File: config.mk
export PLATFORM = ihp-sg13g2
export DESIGN_NAME = ray_generator
export DESIGN_NICKNAME = d
export VERILOG_FILES = /design/src/rtl/ray_generator.sv
export SDC_FILE = /design/constraint.sdc
export NUM_CORES = 1
export LEC_CHECK = 0
export BUFFER_PORTS_ARGS = -buffer_cell sg13g2_buf_4
export CAP_MARGIN = 5
export CELL_PAD_IN_SITES_DETAIL_PLACEMENT = 0
export CELL_PAD_IN_SITES_GLOBAL_PLACEMENT = 1
export CORE_AREA = 18 18 368 371
export DETAILED_ROUTE_END_ITERATION = 10
export DIE_AREA = 0 0 386 389
export PLACE_DENSITY_LB_ADDON = 0.15
export SLEW_MARGIN = 20
export SYNTH_ARGS = -nofsm -noshare
export SYNTH_HDL_FRONTEND = slang
export SYNTH_SLANG_ARGS = --single-unit
File: constraint.sdc
create_clock -name clock -period 3.3 [get_ports clock]
set_input_delay 0.495 -clock clock [delete_from_list [all_inputs] [get_ports clock]]
set_output_delay 0.495 -clock clock [all_outputs]
set_load 0.02 [all_outputs]
File: src/rtl/ray_generator.sv
// rtl/ray_generator.sv - per-pixel primary ray generator feeding the ray tracer input FIFO
// Directions are built incrementally: column step du along a row, row step dv at each row wrap.
module ray_generator #(
   parameter int D_BITS = 32,
   parameter int Q_BITS = 10,
   parameter int IMG_W  = 32,
   parameter int IMG_H  = 32
) (
   input  logic                                     clock,
   input  logic                                     reset,
   input  logic                                     start,
   input  logic signed [D_BITS-1:0]                 cam_origin [3],
   input  logic signed [D_BITS-1:0]                 dir_base [3],
   input  logic signed [D_BITS-1:0]                 du [3],
   input  logic signed [D_BITS-1:0]                 dv [3],
   input  logic                                     full,
   output logic signed [D_BITS-1:0]                 ray_out [6],
   output logic                                     wr_en,
   output logic                                     busy,
   output logic                                     done,
   output logic [$clog2(IMG_W*IMG_H+1)-1:0]         ray_count
);

   localparam int XW = (IMG_W > 1) ? $clog2(IMG_W) : 1;
   localparam int YW = (IMG_H > 1) ? $clog2(IMG_H) : 1;
   localparam logic [XW-1:0] X_LAST = XW'(IMG_W - 1);
   localparam logic [YW-1:0] Y_LAST = YW'(IMG_H - 1);

   localparam logic [1:0] S_IDLE = 2'd0;
   localparam logic [1:0] S_RUN  = 2'd1;
   localparam logic [1:0] S_DONE = 2'd2;

   if (IMG_W < 1 || IMG_H < 1 || Q_BITS < 0 || Q_BITS >= D_BITS) begin : g_bad_params
      $error("ray_generator: invalid image size or fixed-point format");
   end

   logic [1:0]               state;
   logic [XW-1:0]            x;
   logic [YW-1:0]            y;
   logic signed [D_BITS-1:0] org_r [3];
   logic signed [D_BITS-1:0] du_r  [3];
   logic signed [D_BITS-1:0] dv_r  [3];
   logic signed [D_BITS-1:0] row_r [3];
   logic signed [D_BITS-1:0] dir_r [3];

   assign busy  = (state == S_RUN);
   assign done  = (state == S_DONE);
   assign wr_en = busy && !full;

   always_comb begin
      for (int k = 0; k < 3; k++) begin
         ray_out[k]     = org_r[k];
         ray_out[k + 3] = dir_r[k];
      end
   end

   always_ff @(posedge clock) begin
      if (!reset) begin
         state     <= S_IDLE;
         x         <= '0;
         y         <= '0;
         ray_count <= '0;
         for (int k = 0; k < 3; k++) begin
            org_r[k] <= '0;
            du_r[k]  <= '0;
            dv_r[k]  <= '0;
            row_r[k] <= '0;
            dir_r[k] <= '0;
         end
      end else begin
         case (state)
            S_IDLE: begin
               if (start) begin
                  state     <= S_RUN;
                  x         <= '0;
                  y         <= '0;
                  ray_count <= '0;
                  for (int k = 0; k < 3; k++) begin
                     org_r[k] <= cam_origin[k];
                     du_r[k]  <= du[k];
                     dv_r[k]  <= dv[k];
                     row_r[k] <= dir_base[k];
                     dir_r[k] <= dir_base[k];
                  end
               end
            end
            S_RUN: begin
               // Everything advances only when the presented ray is accepted.
               if (!full) begin
                  ray_count <= ray_count + 1'b1;
                  if (x == X_LAST) begin
                     x <= '0;
                     y <= y + 1'b1;
                     for (int k = 0; k < 3; k++) begin
                        row_r[k] <= row_r[k] + dv_r[k];
                        dir_r[k] <= row_r[k] + dv_r[k];
                     end
                     if (y == Y_LAST) state <= S_DONE;
                  end else begin
                     x <= x + 1'b1;
                     for (int k = 0; k < 3; k++) dir_r[k] <= dir_r[k] + du_r[k];
                  end
               end
            end
            S_DONE:  state <= S_IDLE;
            default: state <= S_IDLE;
         endcase
      end
   end

endmodule
Yosys cells after proc, flatten, opt, wreduce, memory -nomap -nowiden

Memories as Yosys holds them, arrays and structs flattened.
Index checks and enable logic that the tools add are counted.

Bits in registers: 23
Latch bits: 0
Bits in writable memories: 480
Memory bits (read-only): 0
Input bits: 388
Output and inout port bits: 206
Word-level logic and storage cells: 111
Memories: 5

$add $sub $neg: 9
Multipliers: 0
Div/mod/pow operators: 0
Order comparisons: 0
Eq/ne operators: 8
Shift operators: 0
Muxes and demuxes: 54
Bitwise gates (word level): 24
Reductions and logical operators: 7

Memories:

| memory | depth | bits a word | read ports | clocked after memory_dff | wr ports | line | text |
|---|---|---|---|---|---|---|---|
| dir_r  | 3     | 32          | 3          | 0                        | 3        | 44   | `logic signed [D_BITS-1:0] dir_r [3];` |
| du_r   | 3     | 32          | 3          | 0                        | 3        | 41   | `logic signed [D_BITS-1:0] du_r [3];` |
| dv_r   | 3     | 32          | 3          | 0                        | 3        | 42   | `logic signed [D_BITS-1:0] dv_r [3];` |
| org_r  | 3     | 32          | 3          | 0                        | 3        | 40   | `logic signed [D_BITS-1:0] org_r [3];` |
| row_r  | 3     | 32          | 3          | 0                        | 3        | 43   | `logic signed [D_BITS-1:0] row_r [3];` |

Operators by type and width:

| kind                    | number |
|---|---|
| $mux W32                | 24 |
| $add A32 B32 Y32        | 6 |
| $mux W5                 | 5 |
| $or A1 B1 Y1            | 24 |
| $mux W11                | 2 |
| $pmux W11 S2            | 1 |
| $pmux W5 S2             | 2 |
| $mux W1                 | 15 |
| $add A11 B1 Y11 const B | 1 |
| $add A5 B1 Y5 const B   | 2 |
| $eq A5 B5 Y1 const B    | 2 |
| $mux W2                 | 4 |
| $reduce_and A4 Y1       | 2 |
| $ne A2 B1 Y1 const B    | 2 |
| $ne A2 B2 Y1 const B    | 2 |
| $pmux W2 S2             | 1 |
| $reduce_and A3 Y1       | 1 |
| $eq A2 B1 Y1 const B    | 1 |
| $eq A2 B2 Y1 const B    | 1 |
| $logic_not A2 Y1        | 1 |
| $reduce_bool A2 Y1      | 1 |
| $logic_and A1 B1 Y1     | 1 |
| $logic_not A1 Y1        | 1 |

Longest topological paths before layout

Gate-level depths: netlist (run 1).

Word-level depth: 8
Depth in mapped cells: 23
Gate-level depth less buffers: 18

Worst setup path before layout (run 1)

OpenSTA, ideal clock, no wires.

Path type: register -> register
Start: mem dv_r[0][0]
End: mem row_r[0][28]
Setup time: 0.133 ns
Arrival: 2.657 ns
Data required time: 3.167 ns
Setup slack: 0.510 ns
Stages on the path, launching flop included: 22
Path buffers: 3
Period minus slack after synthesis: 2.790 ns
Path through: dfrbpq_1 buf_8 a21o_1 a21oi_2 o21ai_1 o21ai_1 o21ai_1 nor4_1 nor4_2 a21oi_2 nor3_1 or3_2 buf_8 nand4_1 and4_2 buf_8 a21oi_2 nor4_1 nor3_2 a221oi_1 or2_2 nand4_1

RTL lines:

| element         | line |
|---|---|
| start, declared | 42 |
| end, declared   | 43 |

==> results of run 1 <==
## stage by stage
step	utilization, %	cell area [um^2]
after floorplan	-	58460
after global placement	52.69	64730
after detailed placement	52.69	64730
after CTS	55.68	68400
after global routing	56.08	68890
final	56.08	68890
## flip-flops by register name (all words and copies together), names as in the netlist
register / count
x: 5
row_r: 96
dv_r: 96
org_r: 96
dir_r: 96
y: 5
state: 2
du_r: 96
ray_count: 11
## metal layers
metal	global-route usage, %	vias to the layer above	routed length, um
Metal1	-	14351	-
Metal5	0	-	31
Metal2	25.92	11871	67790
Metal4	0.03584	7	2650
Metal3	19.14	407	62040
## area by class of cell
cell class	count	area, um^2	share of cell area (%)
clock buffer	81	3674	5.333
clock inverter	1	5.443	0.007901
inverter	422	2297	3.334
multi-input combinational	2347	23830	34.60
sequential	503	24640	35.77
tie	503	3651	5.299
timing repair buffer	884	10790	15.66
## critical path: cells and delay by family (launching register included)
kind                   cells  cell delay (ns)
AO/OA/AOI/OAI              4             0.39
buffers and inverters     20             1.46
flip-flops                 1             0.23
AND/OR/NAND/NOR            7             1.03
## cell usage in the layout, fill, tap and decap left out, types with 20 or more instances in the layout
cell type | synthesis | final
nand4_1 | 29 | 29
and2_1 | 83 | 83
buf_2 | 34 | 23
nand3_1 | 85 | 85
o21ai_1 | 295 | 295
tiehi | 1 | 503
buf_16 | 1 | 81
mux2_1 | 27 | 27
nor2b_1 | 29 | 29
xnor2_1 | 186 | 186
a22oi_1 | 427 | 427
nand2b_1 | 55 | 55
or3_1 | 21 | 21
a21o_1 | 48 | 48
buf_4 | 31 | 597
and3_1 | 20 | 20
inv_1 | 422 | 423
nand2_1 | 223 | 223
nor2_1 | 298 | 298
or2_1 | 50 | 50
buf_1 | 381 | 264
a221oi_1 | 42 | 42
xor2_1 | 87 | 87
dfrbpq_1 | 503 | 503
nor3_1 | 69 | 67
a21oi_1 | 197 | 197
## what timing repair did
| action | in CTS | in global routing |
|---|---|---|
| setup buffers | 0 | 58 |
| endpoints found under the setup margin | 0 | 18 |
| resized for setup | 0 | 6 |
## power by group
group / switching [W] / internal (W)
clock network: 0.00192 / 0.00357
logic: 0.00108 / 0.000951
registers: 0.000384 / 0.00887
## cell families (layout without fill, tap and decap cells)
group	after synthesis	after routing	synth area share [%]
flops	503	503	44.96
buf+inv	891	1388	11.65
other cells	1	503	0.01324
mux	27	27	0.8939
xor+xnor	273	273	7.231
compound gates	1014	1014	18.95
simple gates	1033	1033	16.30
## path summary, 6_finish.rpt
kind / startpoint / to / slack [ns]
worst max register to register: dir_r[0][41] / dir_r[0][51] / 0.03
worst max-delay path: dir_r[0][41] / dir_r[0][51] / 0.03
worst min register to register: org_r[0][76] / org_r[0][76] / 0.30
worst min-delay path: org_r[0][76] / org_r[0][76] / 0.30
==> impl_metrics.tcl, run 1 <==
set metrics [dict create \
    hold_viol 0 \
    grt_max_degree 17 \
    slowest_stage "nand4_1" \
    cts.sinks 503 \
    die_area_mm2 0.1502 \
    fillers 6860 \
    coreArea_mm2 0.1228 \
    violations "max-fanout violations" \
    grt_antenna_before_repair 0 \
    synth_most_common_cell "dfrbpq_1" \
    p_per_area_mw_per_mm2 243.4 \
    grtUsageTotal_pct 11.13 \
    vias_per_cell 5.618 \
    worst_slack_ns 0.02983 \
    cts_hold_buf 0 \
    ios 594 \
    reg2reg_depth 31 \
    dpl_worst_slack_ns 0.07171 \
    maxSlewHeadroom_pct 76.13 \
    numCtsBuffers 80 \
    taps 0 \
    wire_per_inst_um 27.95 \
    syn_area_per_cell_um2 14.65 \
    gr-total-overflow 0 \
    cts_tree "done" \
    synthCells 3742 \
    drc 0 \
    synth_area_mm2 0.05482 \
    clkTransAtPathRegs_ns 0.03 \
    cp_common_cell "buf_1" \
    die_w_um 386 \
    cts_root_buffer "buf_16" \
    wl_um 132500 \
    worstPathMaxFanout 8 \
    required_ns 3.51 \
    setup.worst_path.class "reg2reg" \
    ant_nets 0 \
    port_buffers 593 \
    clockBufferDepth 3 \
    vias 26636 \
    final_nets 5129 \
    synth.distinct_cells 40 \
    yosys_warnings 1 \
    drv_cap 0 \
    holdPathStages 2 \
    gp_congestion 0.6005 \
    dr.pass1.iters 5 \
    diodes 0 \
    power.total_w 0.01677 \
    syn_to_final_growth_pct 25.67 \
    setup_tns_ns 0 \
    grt_pass1_wl_um 195000 \
    leakage_nw 3792 \
    synth-seq-area-share_pct 44.96 \
    setup_viol 0 \
    instances_no_fill 4741 \
    drv_fanout 1 \
    ys.flop_type "dfrbpq_1" \
    synth_area_leaders "dfrbpq_1 45%, a22oi_1 8.5%, buf_1 5.0%" \
    hold_path.class "reg2reg" \
    synth-seq-cells 503 \
    irDropWorstVdd_v 0.004951 \
    yosysTopAreaCellShare_pct 44.96 \
    crit_path_max_incr_delay_ns 0.26 \
    die_h_um 389 \
    post-route-min-period_ns 3.270 \
    dp_cells 4601 \
    slew_violations 0 \
    clock_latency_ns 0.33 \
    period_share_pct 99.10 \
    fmax_ghz 0.3058 \
    synth_top_area_cell "dfrbpq_1" \
    start_util_pct 44.63 \
    drive_gt1_share_pct 15.46 \
    hold-worst-slack_ns 0.3011 \
    status "complete, but fails checks" \
    crit_arrival_ns 3.48 \
    finalClockSkew_ns 0.01081 \
    h-tree-depth 4 \
    setup.worst_path.start_class "flop" \
    synth_common_cells "503 x dfrbpq_1, 427 x a22oi_1, 422 x inv_1, 381 x buf_1, 298 x nor2_1" \
    first_iter_violations 1321 \
    num_rows 93 \
    end_kind "flop" \
    dp_hpwl_um 108100 \
    worst_pin_slew_ns 0.5985 \
    grt_pass1_vias 27032 \
]
Power figures use the tool's default switching activity.
==> run 2: changes to the inputs <==
--- a/config.mk
+++ b/config.mk
@@ -10,6 +10,7 @@
 export CELL_PAD_IN_SITES_DETAIL_PLACEMENT = 0
 export CELL_PAD_IN_SITES_GLOBAL_PLACEMENT = 1
 export CORE_AREA = 18 18 368 371
+export CTS_BUF_LIST = sg13g2_buf_8
 export DETAILED_ROUTE_END_ITERATION = 10
 export DIE_AREA = 0 0 386 389
 export PLACE_DENSITY_LB_ADDON = 0.15
==> run 2 against run 1 <==
Effect of this change:
- the run still ends with max-fanout violations unresolved
- worst setup slack better by 0.20 ns
- die area unchanged
- fmax rose by 6.4%
- combinational power about the same
- non-clock buffer count is 16 lower
- sequential power about the same
- wire length decreased by 0.68%
==> impl_metrics.tcl, run 2 (synthesis results as in run 1) <==
set metrics [dict create \
    hold_start "du[15]" \
    seq_power_share_pct 62.8 \
    whs_endpoint "du_r[0][79]" \
    wire_per_inst_um 27.84 \
    cp_common_cell "buf_1" \
    ant_nets 0 \
    rr_endpoint "dir_r[0][51]" \
    setup.worst_path.start_class "flop" \
    ios 594 \
    r2r_start "dir_r[0][41]" \
    slowest_stage "dfrbpq_1" \
    comb_power_share_pct 13.8 \
    dpl_cell_area_mm2 0.06473 \
    status "complete, but fails checks" \
    multi_input_area_mm2 0.02385 \
    drive_gt1_share_pct 15.52 \
    final_cell_mix "597 x buf_4, 503 x dfrbpq_1, 503 x tiehi" \
    setup.worst_path.class "reg2reg" \
    post-route-min-period_ns 3.073 \
    worstPathMaxFanout 8 \
    final_nets 5114 \
    vias_per_cell 5.591 \
    hold_viol 0 \
    required_ns 3.55 \
    start_util_pct 44.63 \
    clkTransAtPathRegs_ns 0.04 \
    hold_path.class "in2reg" \
    cts_hold_buf 0 \
    finalClockSkew_ns 0.02821 \
    worst_pin_slew_ns 0.6023 \
    gr-total-overflow 0 \
    drc 0 \
    dr.pass1.iters 5 \
    diodes 0 \
    crit_path_max_incr_delay_ns 0.25 \
    clockBufferDepth 3 \
    switching_share_pct 20.97 \
    h-tree-depth 4 \
    leakage_nw 3845 \
    gp_congestion 0.6005 \
    port_buffers 593 \
    end_kind "flop" \
    clock_latency_ns 0.39 \
    maxSlewHeadroom_pct 75.98 \
    fillers 7024 \
    final_cell_area_mm2 0.06705 \
    holdPathStages 3 \
    vias 26436 \
    setup_viol 0 \
    irDropWorstVdd_v 0.008890 \
    drv_fanout 1 \
    crit_arrival_ns 3.33 \
    dp_hpwl_um 108100 \
    die_w_um 386 \
    fmax_ghz 0.3254 \
    reg2reg_depth 30 \
    final-seq-area_mm2 0.02464 \
    grt_max_degree 17 \
    syn_to_final_growth_pct 22.32 \
    grt_antenna_before_repair 0 \
    cts_root_buffer "buf_8" \
    grt_pass1_wl_um 194300 \
    grt_pass1_vias 26935 \
    ff2ff_setup_slack_ns 0.23 \
    violations "max-fanout violations" \
    cts_tree "done" \
    die_area_mm2 0.1502 \
    first_iter_violations 1271 \
    drv_cap 0 \
    dp_cells 4601 \
    period_share_pct 93.13 \
    coreArea_mm2 0.1228 \
    p_sw_w 0.003083 \
    grtUsageTotal_pct 11.09 \
    numCtsBuffers 81 \
    num_rows 93 \
    layout_commonest_cell "buf_4" \
    die_h_um 389 \
    instances_no_fill 4728 \
    p_per_area_mw_per_mm2 219.3 \
    p_int_w 0.01162 \
    wl_um 131600 \
    slew_violations 0 \
    p_clk_share_pct 23.4 \
    taps 0 \
    cts.sinks 503 \
]
## run 2: changes by cell type in the layout (fill, tap and decap cells not counted)
cell	before	now
nor3_1	67	68
nor4_1	18	16
buf_1	264	249
nor3_2	5	4
buf_16	81	0
inv_1	423	425
buf_2	23	22
nor4_2	8	10
buf_8	0	81
inv_8	0	1
## run 2: per-stage QoR
step	total power, W	util (%)	hold slack (ns)	setup slack (ns)	TNS [ns]
global route	0.01527	54.59	0.1513	-0.04538	-0.1168
floorplan	0.01052	-	0.2776	0.5098	0
detailed placement	0.01134	52.69	0.2944	0.07171	0
CTS	0.01476	54.27	0.2267	0.01620	0
finish	0.01471	54.59	0.2946	0.2266	0
global placement	0.01131	52.69	0.2892	0.1492	0
## run 2: how the worst max path moves through the flow
stage	start	endpoint	slack [ns]	depth (start not counted)
after detailed placement	dir_r[0][65]	dir_r[0][93]	0.07	18
after CTS	du_r[0][65]	dir_r[0][93]	0.02	18
final	dir_r[0][41]	dir_r[0][51]	0.23	30
after floorplan	dv_r[0][0]	row_r[0][28]	0.51	21
after global placement	dir_r[0][65]	dir_r[0][95]	0.15	18
after global routing	du_r[0][40]	dir_r[0][51]	-0.05	31
## run 2: per-layer routing
metal / routed length (um) / vias to the layer above / track usage, %
Metal1: - / 14334 / -
Metal2: 67280 / 11732 / 25.64
Metal3: 61830 / 365 / 19.16
Metal4: 2479 / 5 / 0.06617
Metal5: 21 / - / 0
## run 2: repair_timing
item	CTS	global route
resized for setup	0	6
setup endpoints to repair	0	21
setup buffers	0	42
## run 2: final cells by class
cell class	count	area share, %
timing repair buffer	868	15.92
clock buffer	81	2.849
multi-input combinational	2347	35.57
inverter	422	3.426
tie	503	5.444
clock inverter	4	0.05141
sequential	503	36.75
## run 2: critical path, delay by kind of cell (launching register included)
family          cells  cell delay (ns)
buf+inv            19             1.27
simple gates        7             1.02
compound gates      4             0.41
flops               1             0.25
## run 2: power groups by stage
stage                     sequential [W]  clock [W]  combinational, W
after floorplan                  0.00917          0           0.00135
after global placement           0.00930          0           0.00200
after detailed placement         0.00932          0           0.00202
after CTS                        0.00923    0.00350           0.00203
after global routing             0.00929    0.00374           0.00224
final                            0.00923    0.00345           0.00203
==> run 3: changes to the inputs <==
--- a/config.mk
+++ b/config.mk
@@ -5,14 +5,13 @@
 export SDC_FILE = /design/constraint.sdc
 export NUM_CORES = 1
 export LEC_CHECK = 0
-export BUFFER_PORTS_ARGS = -buffer_cell sg13g2_buf_4
 export CAP_MARGIN = 5
 export CELL_PAD_IN_SITES_DETAIL_PLACEMENT = 0
 export CELL_PAD_IN_SITES_GLOBAL_PLACEMENT = 1
-export CORE_AREA = 18 18 368 371
-export CTS_BUF_LIST = sg13g2_buf_8
+export CORE_AREA = 18 18 354 357
 export DETAILED_ROUTE_END_ITERATION = 10
-export DIE_AREA = 0 0 386 389
+export DIE_AREA = 0 0 372 375
+export DONT_BUFFER_PORTS = 1
 export PLACE_DENSITY_LB_ADDON = 0.15
 export SLEW_MARGIN = 20
 export SYNTH_ARGS = -nofsm -noshare
==> run 3 against run 2 <==
Effect of this change:
- the run still ends with max-fanout violations unresolved
- global-route usage grew 0.19 points
- cell count fell by 12%
- largest cell class unchanged
- largest power group unchanged
- clock power grew 57%
- via count down 6.0%
- critical path depth shrank 9
- clock skew rose by 0.023 ns
- worst setup slack worse by 0.029 ns
- sequential share of layout area rose by 4.0 points
- fmax decreased by 0.95%
- non-clock buffer count down 558
- combinational power fell by 31%
==> impl_metrics.tcl, run 3 (synthesis results as in run 1) <==
set metrics [dict create \
    numCtsBuffers 80 \
    gp_congestion 0.5980 \
    ant_nets 0 \
    post-route-min-period_ns 3.103 \
    syn_to_final_growth_pct 10.29 \
    setup_viol 0 \
    cts_root_buffer "buf_16" \
    grt_antenna_before_repair 0 \
    vias 24845 \
    die_area_mm2 0.1395 \
    h-tree-depth 4 \
    slowest_stage "dfrbpq_1" \
    coreArea_mm2 0.1129 \
    grt_pass1_wl_um 181400 \
    num_rows 89 \
    wire_per_inst_um 29.91 \
    vias_per_cell 5.962 \
    gr-total-overflow 0 \
    clockBufferDepth 3 \
    leakage_nw 3545 \
    hold-worst-slack_ns 0.2554 \
    start_util_pct 48.57 \
    ios 594 \
    clkTransAtPathRegs_ns 0.03 \
    violations "max-fanout violations" \
    worstPathMaxFanout 6 \
    final_cell_mix "503 x tiehi, 494 x dfrbpq_1, 427 x a22oi_1" \
    status "complete, but fails checks" \
    worst_pin_slew_ns 0.6281 \
    setup_tns_ns 0 \
    slew_violations 0 \
    dp_cells 4036 \
    final_nets 4555 \
    cp_common_cell "nand4_1" \
    grtUsageTotal_pct 11.27 \
    fmax_ghz 0.3223 \
    crit_arrival_ns 3.34 \
    cts_tree "done" \
    path_cells "nor2_1, or4_1, a22oi_1, nand4_1, nand4_1, buf_4, nand4_1, and4_1, a221oi_1, nor4_1, buf_1, o21ai_1, a21o_1, nand4_1, nand2_1, a21o_1, o21ai_1, buf_1, nor3_1, a221oi_1, o21ai_1" \
    layout_commonest_cell "tiehi" \
    drv_fanout 1 \
    clock_latency_ns 0.37 \
    crit_path_max_incr_delay_ns 0.25 \
    grt_max_degree 17 \
    p_per_area_mw_per_mm2 268.5 \
    setup.worst_path.start_class "flop" \
    die_w_um 372 \
    port_buffers 0 \
    die_h_um 375 \
    period_share_pct 94.03 \
    required_ns 3.54 \
    setup.worst_path.class "reg2reg" \
    drc 0 \
    hold_viol 0 \
    hold_path.class "in2reg" \
    dp_hpwl_um 102100 \
    irDropWorstVdd_v 0.005329 \
    grt_pass1_vias 24547 \
    instances_no_fill 4167 \
    end_kind "flop" \
    dr.pass1.iters 5 \
    fillers 6457 \
    maxSlewHeadroom_pct 74.95 \
    drive_gt1_share_pct 3.624 \
    drv_cap 0 \
    finalClockSkew_ns 0.05165 \
    first_iter_violations 1290 \
    diodes 0 \
    wl_um 124600 \
    taps 0 \
    cts.sinks 503 \
]
## run 3: through the flow
stage	utilization [%]	worst slack [ns]	area, um^2	total power, W
3_3_place_gp	49.91	0.1603	56330	0.01082
6_report	53.57	0.1971	60460	0.01623
2_1_floorplan	-	0.5098	58460	0.01052
3_5_place_dp	49.91	0.1322	56330	0.01084
4_1_cts	53.17	0.1096	60010	0.01627
5_1_grt	53.57	-0.04048	60460	0.01679
## run 3: final cells by class
cell class	instances	area (um^2)	share of cell area (%)
Tie cell	503	3651	6.038
Inverter	422	2297	3.799
Timing Repair Buffer	310	2335	3.862
Clock inverter	1	5.443	0.009003
Multi-Input combinational cell	2347	23840	39.43
Sequential cell	503	24660	40.78
Clock buffer	81	3674	6.077
## run 3: where the power goes
part	total [W]	switching, W	internal, W
clock	0.00543	0.00186	0.00357
combinational	0.00140	0.000840	0.000561
sequential	0.00940	0.000524	0.00887
## run 3: what timing repair did
item | CTS | global route
setup buffers | 0 | 49
resized for setup | 0 | 17
hold buffers | 0 | 0
endpoints found under the setup margin | 0 | 21
## run 3: critical path: cells and delay by family, from the launching register on
kind                   cells  cell delay (ns)
buffers and inverters      3             0.32
AND/OR/NAND/NOR           10             1.30
flip-flops                 1             0.25
AO/OA/AOI/OAI              8             1.13
## run 3: worst paths after layout
check	startpoint	end	slack, ns	cells after the start
worst min-delay path	dv[63]	dv_r[0][63]	0.26	2
worst max register to register	du_r[0][37]	dir_r[0][63]	0.20	21
worst min register to register	du_r[0][31]	du_r[0][31]	0.31	2
worst max-delay path	du_r[0][37]	dir_r[0][63]	0.20	21
## run 3: metal layers
metal	track usage [%]	routed length, um
Metal5	0	0
Metal4	0.01787	2609
Metal3	19.68	59120
Metal2	25.89	62900
